### src/rtl/gpio_input_conditioner.sv
// GPIO input conditioner: per-pin synchronizer and debounce filter, edge capture
// with selectable polarity, masked level interrupt, 4-word Avalon-MM register slave.
module gpio_input_conditioner #(
    parameter int unsigned WIDTH           = 28,
    parameter int unsigned SYNC_STAGES     = 2,
    parameter int unsigned DEBOUNCE_CYCLES = 4
) (
    input  logic             clk,
    input  logic             reset_n,
    input  logic [WIDTH-1:0] pin_in,
    input  logic [1:0]       address,
    input  logic             chipselect,
    input  logic             write_n,
    input  logic [31:0]      writedata,
    output logic [31:0]      readdata,
    output logic             irq
);

    localparam int unsigned CNT_W = (DEBOUNCE_CYCLES > 1) ? $clog2(DEBOUNCE_CYCLES) : 1;
    localparam logic [CNT_W-1:0] CNT_MAX = CNT_W'(DEBOUNCE_CYCLES - 1);

    localparam logic [1:0] ADDR_STATE   = 2'd0;
    localparam logic [1:0] ADDR_EDGECAP = 2'd1;
    localparam logic [1:0] ADDR_IRQMASK = 2'd2;
    localparam logic [1:0] ADDR_EDGESEL = 2'd3;

    logic [WIDTH-1:0] sync_q [SYNC_STAGES];
    logic [WIDTH-1:0] sync_d [SYNC_STAGES];
    logic [CNT_W-1:0] cnt_q  [WIDTH];
    logic [CNT_W-1:0] cnt_d  [WIDTH];
    logic [WIDTH-1:0] stable_q, stable_d;
    logic [WIDTH-1:0] edgecap_q, edgecap_d;
    logic [WIDTH-1:0] irqmask_q, irqmask_d;
    logic [WIDTH-1:0] edgesel_q, edgesel_d;
    logic [31:0]      readdata_q, readdata_d;
    logic             irq_q, irq_d;

    logic [WIDTH-1:0] sync_out;
    logic [WIDTH-1:0] accept;
    logic [WIDTH-1:0] cap_set;
    logic [WIDTH-1:0] cap_clr;
    logic             wr_en;

    // Synchronizer shift chain
    always_comb begin
        sync_d[0] = pin_in;
        for (int s = 1; s < int'(SYNC_STAGES); s++) begin
            sync_d[s] = sync_q[s-1];
        end
    end

    assign sync_out = sync_q[SYNC_STAGES-1];

    // Per-bit debounce: a change is accepted only after persisting DEBOUNCE_CYCLES edges
    always_comb begin
        stable_d = stable_q;
        accept   = '0;
        for (int i = 0; i < int'(WIDTH); i++) begin
            cnt_d[i] = cnt_q[i];
            if (sync_out[i] == stable_q[i]) begin
                cnt_d[i] = '0;
            end else if (cnt_q[i] == CNT_MAX) begin
                stable_d[i] = sync_out[i];
                cnt_d[i]    = '0;
                accept[i]   = 1'b1;
            end else begin
                cnt_d[i] = cnt_q[i] + CNT_W'(1);
            end
        end
    end

    // Register file, edge capture (set beats clear) and read mux
    always_comb begin
        wr_en     = chipselect && !write_n;
        cap_set   = (accept & ~stable_q & ~edgesel_q) | (accept & stable_q & edgesel_q);
        cap_clr   = (wr_en && (address == ADDR_EDGECAP)) ? writedata[WIDTH-1:0] : '0;
        edgecap_d = (edgecap_q & ~cap_clr) | cap_set;
        irqmask_d = (wr_en && (address == ADDR_IRQMASK)) ? writedata[WIDTH-1:0] : irqmask_q;
        edgesel_d = (wr_en && (address == ADDR_EDGESEL)) ? writedata[WIDTH-1:0] : edgesel_q;
        irq_d     = |(edgecap_q & irqmask_q);
        case (address)
            ADDR_STATE:   readdata_d = 32'(stable_q);
            ADDR_EDGECAP: readdata_d = 32'(edgecap_q);
            ADDR_IRQMASK: readdata_d = 32'(irqmask_q);
            default:      readdata_d = 32'(edgesel_q);
        endcase
    end

    always_ff @(posedge clk or negedge reset_n) begin
        if (!reset_n) begin
            for (int s = 0; s < int'(SYNC_STAGES); s++) begin
                sync_q[s] <= '0;
            end
            for (int i = 0; i < int'(WIDTH); i++) begin
                cnt_q[i] <= '0;
            end
            stable_q   <= '0;
            edgecap_q  <= '0;
            irqmask_q  <= '0;
            edgesel_q  <= '0;
            readdata_q <= '0;
            irq_q      <= 1'b0;
        end else begin
            for (int s = 0; s < int'(SYNC_STAGES); s++) begin
                sync_q[s] <= sync_d[s];
            end
            for (int i = 0; i < int'(WIDTH); i++) begin
                cnt_q[i] <= cnt_d[i];
            end
            stable_q   <= stable_d;
            edgecap_q  <= edgecap_d;
            irqmask_q  <= irqmask_d;
            edgesel_q  <= edgesel_d;
            readdata_q <= readdata_d;
            irq_q      <= irq_d;
        end
    end

    assign readdata = readdata_q;
    assign irq      = irq_q;

    // Upper write-data bits have no storage behind them
    if (WIDTH < 32) begin : g_wdata_hi
        logic unused_wdata_hi;
        assign unused_wdata_hi = ^writedata[31:WIDTH];
    end

endmodule

### config.mk
export PLATFORM = asap7
export DESIGN_NAME = gpio_input_conditioner
export DESIGN_NICKNAME = d
export VERILOG_FILES = /design/src/rtl/gpio_input_conditioner.sv
export SDC_FILE = /design/constraint.sdc
export NUM_CORES = 1
export LEC_CHECK = 0
export ABC_CLOCK_PERIOD_IN_PS = 130
export BUFFER_PORTS_ARGS = -buffer_cell BUFx2_ASAP7_75t_R
export CAP_MARGIN = 20
export CELL_PAD_IN_SITES_DETAIL_PLACEMENT = 1
export CELL_PAD_IN_SITES_GLOBAL_PLACEMENT = 1
export CORE_ASPECT_RATIO = 1.4
export CORE_MARGIN = 0.5
export CORE_UTILIZATION = 46
export CORNER = BC
export CTS_BUF_LIST = BUFx8_ASAP7_75t_R
export DETAILED_ROUTE_END_ITERATION = 16
export MAX_ROUTING_LAYER = M5
export PLACE_DENSITY_LB_ADDON = 0.2
export SKIP_CTS_REPAIR_TIMING = 1
export SLEW_MARGIN = 25
export SYNTH_ARGS = -nofsm -noshare
export SYNTH_HDL_FRONTEND = slang
export SYNTH_SLANG_ARGS = --single-unit
### constraint.sdc
# times in ps, capacitances in fF
create_clock -name clk -period 130 [get_ports clk]
set_input_delay 19.5 -clock clk [delete_from_list [all_inputs] [get_ports clk]]
set_output_delay 19.5 -clock clk [all_outputs]
set_load 0.5 [all_outputs]
After elaboration in Yosys (flattened, before gate mapping):

Index checks and enable logic that the tools add are counted.

* flip-flop bits (word level): 257
* latch bits: 0
* bits in writable memories: 0
* memory bits (read-only): 0
* memories kept: 0

* add/subtract/negate cells: 28
* multipliers: 0
* divide/modulo/power cells: 0
* magnitude comparators: 0
* eq/ne operators: 59
* shift-type cells: 0
* mux-type cells: 114
* bitwise gates (word level): 39
* reduce and logical (&&, ||, !) cells: 35

Operators by type and width (number)
* AND 28 bit: 6
* two-way mux 2 bit: 56
* inverter 28 bit: 3
* one-hot mux 28 bit (3 select lines): 1
* == test 2 bit (second input constant): 30
* adder 2 x 1 -> 2 bit (second input constant): 28
* two-way mux 1 bit: 56
* bitwise OR 28 bit: 2
* AND reduction 2 bit: 28
* == test 1 bit: 28
* two-way mux 28 bit: 1
* inverter 1 bit: 28
* OR reduction 28 bit: 1
* logical AND 1 bit: 4
* == test 2 x 1 -> 1 bit (second input constant): 1
* zero test 2 bit: 1
* zero test 1 bit: 1

Longest topological paths before layout:

Gate-level depths: netlist of run 1.

* depth in word-level cells: 7
* depth in mapped cells: 7
* gate-level depth less buffers: 4

Worst setup path before layout of run 1:

No wires, ideal clock.

* kind: input port to flip-flop
* start point: input port address[1]
* end point: register edgesel_q[0]
* library setup time: 14.7 ps
* arrival time: 119.9 ps
* data required time: 115.3 ps
* slack: -4.6 ps
* stages on the path: 5
* buffers on the path: 3
* cells stage by stage: BUFx6f AND4x1 BUFx4f BUFx2 OA21x2

* word-level cells in the longest chain between the ends: 2

RTL lines
* start: declaration: RTL line 11 `input logic [1:0] address,`
* == test 2 bit: RTL line 79 `edgesel_d = (wr_en && (address == ADDR_EDGESEL)) ? writedata[WIDTH-1:0] : edgesel_q;`
* logical AND 1 bit: RTL line 79
* end signal: assignment: RTL line 113 `edgesel_q <= edgesel_d;`
* end: declaration: RTL line 34 `logic [WIDTH-1:0] edgesel_q, edgesel_d;`

Every way passes these cells.
A chain may end at the register's enable or synchronous reset.

Worst setup path after layout of run 1:

* start point: register readdata_q[8], in the netlist readdata[8]
* end point: output port readdata[8]

RTL lines
* start: declaration: RTL line 35 `logic [31:0] readdata_q, readdata_d;`
* start signal: assignment: RTL line 114 `readdata_q <= readdata_d;`
* end: declaration: RTL line 15 `output logic [31:0] readdata,`

No word-level cell between the ends.

==> impl_metrics.yaml, run 1 <==
clock_network:
  htreeDepth: 1
  clk_latency_ps: 64
  clkSinkCount: 253
  cts_tree: "done"
  clk_path_buf_depth: 3
  clk_pin_slew_ps: 13
  cts_buffers: 28
  root_buffer: "BUFx8"
power:
  power_w: 0.0110
  power.leakage_nw: 103
  powerDensity_nw_per_um2: 50000
  irDropWorstVdd_v: 0.0290
worst_setup_path:
  endpoint_kind: "output port"
  cp-start-kind: "flip-flop"
  crit_arrival_ps: 132
  worstSetupPathType: "flip-flop to output port"
  crit_path_max_fanout: 1
  required_ps: 111
min_path:
  hp-class: "input pin to flip-flop"
yosys:
  synth-async-reset-ratio_pct: 100
  synth_flop_cell: "DFFASRHQNx1"
  synthXorXnorAreaFrac_pct: 5.40
  yosysTopAreaCellShare_pct: 57.6
  syn_area_per_cell_um2: 0.163
  synth_cells: 1021
  synth_common_cells: "DFFASRHQNx1, INVx1, AO21x1"
  yosys.cell_types.count: 25
  synthSimpleGateAreaFrac_pct: 15.2
  synth_fa_ha_area_share_pct: 0
  seq_area_frac_synth_pct: 57.6
  synth_comb_area_leader: "compound AO/OA/AOI/OAI gates"
  synthMostInstantiatedCell: "DFFASRHQNx1"
  ys_warn_count: 1
  yosysTopAreaCell: "DFFASRHQNx1"
  synth_compound_area_share_pct: 16.4
  synth_area_leaders: "DFFASRHQNx1, AO21x1, NOR2x1"
  synth_seq_cells: 253
  synth_area_um2: 166
route:
  postRouteAntennaNets: 0
  drt_iter0_markers: 190
  wl_per_cell_um: 1.87
  wl_m3_mm: 1.92
  drcViolationCount: 0
  viasPerCell: 6.09
  wl_m4_um: 222
  firstDrtPassIters: 4
  vias: 11400
  wl_m2_mm: 1.25
  wl_mm: 3.50
place:
  place_hpwl_mm: 2.24
  post_dp_cell_area_um2: 193
  numPortBuffers: 90
  post-place-cells: 1570
  routabilityCongestion: 0.591
floorplanning:
  die-area_um2: 401
  num_rows: 83
  die_h_um: 23.5
  io-pin-count: 99
  start_util_pct: 46.5
  core_area_um2: 358
  die_w_um: 17.1
global_routing:
  gr-total-overflow: 0
  grt_pass1_vias: 10200
  grt_max_degree: 44
  grt_use_total_pct: 12.6
  grt_pass1_wl_mm: 5.03
cells_and_area:
  areaGrowthSynthToFinish_pct: 31.6
  fin_cells: 1872
  final_area_um2: 219
  final_core_util_pct: 61.1
  drive_above_1_share_pct: 39.5
  diodes: 0
  finalNetCount: 1756
timing:
  clock_skew_ps: 3.68
  slew_headroom_pct: 72.9
  worst_slew_pin_slew_ps: 86.8
  maxSlewViolCount: 0
  finalHoldViolations: 0
  fmax_ghz: 6.62
  fin_hold_ws_ps: 3.26
  fin_crit_sh_pct: 116
  period_needed_ps: 151
  rsz0062_at_grt: "true"
  setup_viol: 30
  timing.final.ws_setup_ps: -21.1
run_status:
  failed_checks: "setup timing"
  status: "finished, violations left"
flow_run:
  cap_violations: 0
==> layer usage <==
metal / global-route usage (%) / vias up / share of wire, %
M7: - / - / 0
M6: - / 0 / 0
M5: 2.49 / 0 / 3.0
M4: 1.70 / 101 / 6.3
M3: 20.6 / 432 / 55
M2: 22.5 / 6515 / 36
M1: - / 4350 / -
==> per-stage QoR <==
stage               TNS (ps)  setup slack, ps
finish                  -434            -21.1
global route            -630            -27.5
CTS                     -539            -24.1
detailed placement     -1032            -14.0
global placement        -933            -12.1
floorplan              -8.52           -0.511
==> critical path, stage by stage (launching register included) <==
cell and delay, ps:
DFFASRHQNx1 45, INVx1 9, BUFx3 12
==> path summary, 6_finish.rpt <==
| path | slack, ps | endpoint | cells past startpoint | from |
|---|---|---|---|---|
| hold / removal | 3 | sync_d[17] | 5 | pin_in[17] |
| setup reg to reg | -5 | irq | 4 | edgecap_q[18] |
| hold reg to reg | 30 | sync_out[6] | 1 | sync_d[6] |
| min in group asynchronous | 8 | edgesel_q[5] | 5 | reset_n |
| setup / recovery | -21 | readdata[8] | 2 | readdata[8] |
| max in group asynchronous | 37 | edgesel_q[24] | 6 | reset_n |
==> layout make-up <==
cell class | instances | area [um2]
Timing Repair Buffer | 421 | 33.7
Inverter | 119 | 5.26
Tie cell | 257 | 11.2
Clock buffer | 34 | 5.95
Clock inverter | 12 | 0.525
Multi-Input combinational cell | 610 | 61.6
Fill cell | 2614 | 139
Tap cell | 166 | 4.84
Sequential cell | 253 | 95.9
==> registers in the layout, indices dropped and copies added, names as in the netlist <==
| signal | count |
|---|---|
| cnt_q | 56 |
| edgecap_q | 28 |
| edgesel_q | 28 |
| irqmask_q | 28 |
| readdata | 28 |
| stable_q | 28 |
| sync_d | 28 |
| sync_out | 28 |
| irq | 1 |
==> logic make-up after synthesis <==
group	count (synthesis)
other	2
xor gates and xnor gates	56
buffers and inverters	156
and+or+nand+nor	288
DFF	253
AOI/OAI and AO/OA	266
==> power breakdown <==
group / switching (W) / internal (W)
logic: 0.00145 / 0.00250
registers: 0.000932 / 0.00386
clock network: 0.00101 / 0.00119
==> cell usage in the layout (no fill, tap or decap), types with 31 or more instances in the layout <==
master / count
AND2x2: 56
XOR2x2: 56
BUFx2: 315
NOR2x1: 109
BUFx8: 34
INVx1: 130
NAND2x1: 62
TIEHIx1: 253
OA21x2: 31
BUFx3: 81
DFFASRHQNx1: 253
AO21x1: 117
(Power assumes the default switching activity.)
==> run 2: changes to the inputs <==
--- a/config.mk
+++ b/config.mk
@@ -12,13 +12,13 @@
 export CELL_PAD_IN_SITES_GLOBAL_PLACEMENT = 1
 export CORE_ASPECT_RATIO = 1.4
 export CORE_MARGIN = 0.5
-export CORE_UTILIZATION = 46
+export CORE_UTILIZATION = 45
 export CORNER = BC
-export CTS_BUF_LIST = BUFx8_ASAP7_75t_R
 export DETAILED_ROUTE_END_ITERATION = 16
 export MAX_ROUTING_LAYER = M5
 export PLACE_DENSITY_LB_ADDON = 0.2
 export SKIP_CTS_REPAIR_TIMING = 1
+export SKIP_LAST_GASP = 1
 export SLEW_MARGIN = 25
 export SYNTH_ARGS = -nofsm -noshare
 export SYNTH_HDL_FRONTEND = slang
==> run 2 against run 1 <==
The flow still finishes with violations (setup timing). Routed wire length down 4.1%. Sequential power is essentially flat. Register-to-register slack got worse by 5 ps. Critical path depth is the same. Non-clock buffer count down 17. Sequential share of layout area is 0.33 points higher. Via count fell by 3.2%. Critical path type unchanged.
==> impl_metrics.yaml, run 2 (synthesis gave the netlist of run 1 again) <==
power:
  pwr-share-clk_pct: 20.1
  p_comb_share_pct: 35.7
  powerDensity_nw_per_um2: 50000
  seqPwrFrac_pct: 44.1
  power.leakage_nw: 102
  power_w: 0.0109
  irDropWorstVdd_v: 0.0265
  p_sw_w: 0.00340
  switching_share_pct: 31.3
  intPower_w: 0.00747
route:
  firstDrtPassIters: 4
  wl_per_cell_um: 1.83
  wl_mm: 3.35
  drcViolationCount: 0
  wl_m2_mm: 1.18
  viasPerCell: 6.01
  vias: 11000
  wl_m3_mm: 1.88
  wl_m4_um: 227
  postRouteAntennaNets: 0
  drt_iter0_markers: 222
timing:
  maxSlewViolCount: 0
  fmax_ghz: 6.75
  worst_slew_pin_slew_ps: 83.7
  fin_crit_sh_pct: 114
  rsz0062_at_grt: "true"
  setup_viol: 30
  clock_skew_ps: 6.50
  timing.final.ws_setup_ps: -18.1
  finalHoldViolations: 0
  period_needed_ps: 148
  slew_headroom_pct: 73.9
clock_network:
  htreeDepth: 1
  clk_pin_slew_ps: 14
  clk_path_buf_depth: 3
  clk_latency_ps: 66
  root_buffer: "BUFx8"
  cts_buffers: 15
  clkSinkCount: 253
  cts_tree: "done"
cells_and_area:
  drive_above_1_share_pct: 38.8
  fill_cells: 2674
  layout_common_cells: "BUFx2, DFFASRHQNx1, TIEHIx1"
  areaGrowthSynthToFinish_pct: 30.6
  largest_reg_flops: 56
  finalNetCount: 1726
  final_area_um2: 217
  regMostFlops: "cnt_q"
  multi_input_area_um2: 61.6
  regArea_um2: 95.9
  final_common_cell: "BUFx2"
  diodes: 0
  fin_cells: 1836
floorplanning:
  die-area_um2: 410
  die_w_um: 17.3
  core_area_um2: 367
  io-pin-count: 99
  start_util_pct: 45.3
  num_rows: 84
  die_h_um: 23.8
worst_setup_path:
  crit_arrival_ps: 129
  cp-start-kind: "flip-flop"
  worstSetupPathType: "flip-flop to output port"
  crit_path_max_fanout: 1
  required_ps: 111
  endpoint_kind: "output port"
run_status:
  failed_checks: "setup timing"
  status: "finished, violations left"
global_routing:
  grt_pass1_vias: 9870
  gr-total-overflow: 0
  grt_use_total_pct: 12.1
  grt_max_degree: 47
  grt_pass1_wl_mm: 4.94
min_path:
  hp-class: "input pin to flip-flop"
flow_run:
  cap_violations: 0
place:
  post-place-cells: 1562
  place_hpwl_mm: 2.29
  routabilityCongestion: 0.581
  numPortBuffers: 90
  post_dp_cell_area_um2: 193
## run 2: path summary, 6_finish.rpt
| path | end | slack (ps) | start | cells after the start |
|---|---|---|---|---|
| hold / removal | sync_d[18] | 3 | pin_in[18] | 5 |
| setup reg to reg | irq | -11 | edgecap_q[15] | 4 |
| max in group asynchronous | sync_out[4] | 75 | reset_n | 4 |
| setup / recovery | readdata[18] | -18 | readdata[18] | 2 |
| hold reg to reg | sync_out[14] | 26 | sync_d[14] | 1 |
| min in group asynchronous | cnt_q[17] | 11 | reset_n | 4 |
## run 2: layout make-up
cell class                      instances  share of cell area, %
Sequential cell                       253                   44.1
Multi-Input combinational cell        610                   28.3
Timing Repair Buffer                  404                   15.0
Tie cell                              257                   5.17
Inverter                              119                   2.42
Clock buffer                           21                   2.41
Tap cell                              168                   2.25
Clock inverter                          4                  0.288
## run 2: metrics by stage
step	worst slack, ps	utilization [%]	hold slack [ps]	setup TNS (ps)
6_report	-18.1	59.1	3.36	-410
4_1_cts	-22.0	54.1	-49.3	-498
3_3_place_gp	-11.2	52.5	20.5	-675
2_1_floorplan	-0.511	-	2.60	-8.52
3_5_place_dp	-11.6	52.5	20.6	-797
5_1_grt	-25.7	59.1	0.253	-588
## run 2: critical path, cell delays in order, from the launching register on
cell	delay, ps
DFFASRHQNx1	44
INVx1	9
BUFx3	12
## run 2: layer usage
layer	part of all wire (%)	up-vias	GRT usage, %
M5	1.8	0	1.88
M2	35	6280	20.8
M3	56	404	20.6
M1	-	4282	-
M4	6.8	65	1.83
M6	0	0	-
M7	0	-	-
## run 2: power by group through the flow
stage                     logic (W)  registers (W)  clock network, W
after global routing        0.00408        0.00487           0.00230
final                       0.00388        0.00480           0.00219
after detailed placement    0.00361        0.00487                 0
after floorplan             0.00292        0.00480                 0
after CTS                   0.00362        0.00481           0.00222
after global placement      0.00356        0.00485                 0
==> run 3: changes to the inputs <==
--- a/config.mk
+++ b/config.mk
@@ -15,6 +15,8 @@
 export CORE_UTILIZATION = 45
 export CORNER = BC
 export DETAILED_ROUTE_END_ITERATION = 16
+export GPL_TIMING_DRIVEN = 0
+export HOLD_SLACK_MARGIN = 8.0
 export MAX_ROUTING_LAYER = M5
 export PLACE_DENSITY_LB_ADDON = 0.2
 export SKIP_CTS_REPAIR_TIMING = 1
==> run 3 against run 2 <==
The run still ends with setup timing unresolved. Critical path type unchanged. Combinational power is 2% lower. Cell area rose by 0.62%. Clock power about the same. Clock-buffer cell count down 2. Register-to-register slack about the same. Flip-flop and latch count unchanged.
==> impl_metrics.yaml, run 3 (synthesis gave the netlist of run 1 again) <==
clock_network:
  clk_pin_slew_ps: 17
  cts_tree: "done"
  clk_latency_ps: 65
  clkSinkCount: 253
  root_buffer: "BUFx8"
  htreeDepth: 1
  clk_path_buf_depth: 3
  cts_buffers: 15
global_routing:
  grt_max_degree: 103
  gr-total-overflow: 0
  grt_use_total_pct: 13.3
  grt_pass1_wl_mm: 5.30
  grt_pass1_vias: 9851
route:
  viasPerCell: 6.23
  wl_mm: 3.84
  drcViolationCount: 0
  drt_iter0_markers: 178
  firstDrtPassIters: 4
  vias: 11600
  postRouteAntennaNets: 0
  wl_per_cell_um: 2.06
timing:
  fmax_ghz: 6.56
  worst_slew_pin_slew_ps: 201
  slew_headroom_pct: 37.1
  maxSlewViolCount: 0
  finalHoldViolations: 0
  fin_hold_ws_ps: 8.62
  rsz0062_at_grt: "true"
  fin_crit_sh_pct: 117
  period_needed_ps: 152
  clock_skew_ps: 5.74
  setup_viol: 30
  timing.final.ws_setup_ps: -22.3
cells_and_area:
  final_area_um2: 219
  regMostFlops: "cnt_q"
  diodes: 0
  largest_reg_flops: 56
  layout_common_cells: "BUFx2, DFFASRHQNx1, TIEHIx1"
  drive_above_1_share_pct: 39.7
  areaGrowthSynthToFinish_pct: 31.4
  finalNetCount: 1756
  final_common_cell: "BUFx2"
flow_run:
  cap_violations: 0
floorplanning:
  io-pin-count: 99
  die_h_um: 23.8
  die_w_um: 17.3
  num_rows: 84
  core_area_um2: 367
  start_util_pct: 45.3
  die-area_um2: 410
worst_setup_path:
  worstSetupPathType: "flip-flop to output port"
  crit_arrival_ps: 133
  cp-start-kind: "flip-flop"
  crit_path_max_fanout: 1
  crit_chain: "INVx1, BUFx3"
  endpoint_kind: "output port"
  required_ps: 111
  slowest_stage: "DFFASRHQNx1"
  max_stage_delay_ps: 45
run_status:
  status: "finished, violations left"
  failed_checks: "setup timing"
power:
  power.leakage_nw: 103
  irDropWorstVdd_v: 0.0334
  powerDensity_nw_per_um2: 49500
place:
  post_dp_cell_area_um2: 190
  routabilityCongestion: 0.601
  numPortBuffers: 89
  place_hpwl_mm: 2.42
min_path:
  hp-class: "input pin to flip-flop"
[run 3: changes by cell type in the layout (fill, tap and decap cells not counted), sizes merged]
cell  change
BUF      +28
INV       -1
[run 3: per-layer routing]
layer	vias to the layer above	track usage (%)	wire, um
M3	501	22.9	2190
M7	-	-	0
M2	6693	22.8	1330
M4	70	1.55	251
M1	4339	-	-
M6	0	-	0
M5	0	2.31	76
[run 3: layout make-up]
class	count	area [um2]
Fill cell	2638	149
Sequential cell	253	95.9
Multi-Input combinational cell	610	61.5
Timing Repair Buffer	397	30.5
Tie cell	257	11.2
Inverter	119	5.26
Clock buffer	19	4.99
Tap cell	168	4.90
Buffer	37	3.66
Clock inverter	3	0.627
[run 3: worst paths after layout]
check	start	to	slack (ps)	cells after the start
min reg2reg	sync_d[22]	sync_out[22]	27	1
min in group asynchronous	reset_n	cnt_q[16]	15	5
max reg2reg	irqmask_q[18]	irq	-12	4
min	chipselect	edgesel_q[3]	9	4
max in group asynchronous	reset_n	sync_out[4]	6	7
max	readdata[0]	readdata[0]	-22	2
[run 3: stage by stage]
stage	setup WS, ps	TNS (ps)	std cells	total power (W)	util (%)
finish	-22.3	-469	1863	0.0108	59.5
global route	-29.8	-640	1863	0.0112	59.5
CTS	-24.8	-514	1558	0.0105	53.3
detailed placement	-27.3	-2252	1536	0.00833	51.7
global placement	-226	-53524	1533	0.00827	51.4
floorplan	-0.511	-8.52	1276	0.00772	-
[run 3: power breakdown]
group / internal [W] / leakage [nW] / switching [W] / total [W]
registers: 0.00386 / 29.5 / 0.00101 / 0.00487
logic: 0.00242 / 68.1 / 0.00137 / 0.00380
clock network: 0.00110 / 5.33 / 0.00106 / 0.00216
total: 0.00738 / 103 / 0.00345 / 0.0108
[run 3: worst max-delay path: cells and delay by family, from the launching register on]
kind / cells / cell delay, ps
flip-flops: 1 / 45
buffers and inverters: 2 / 22
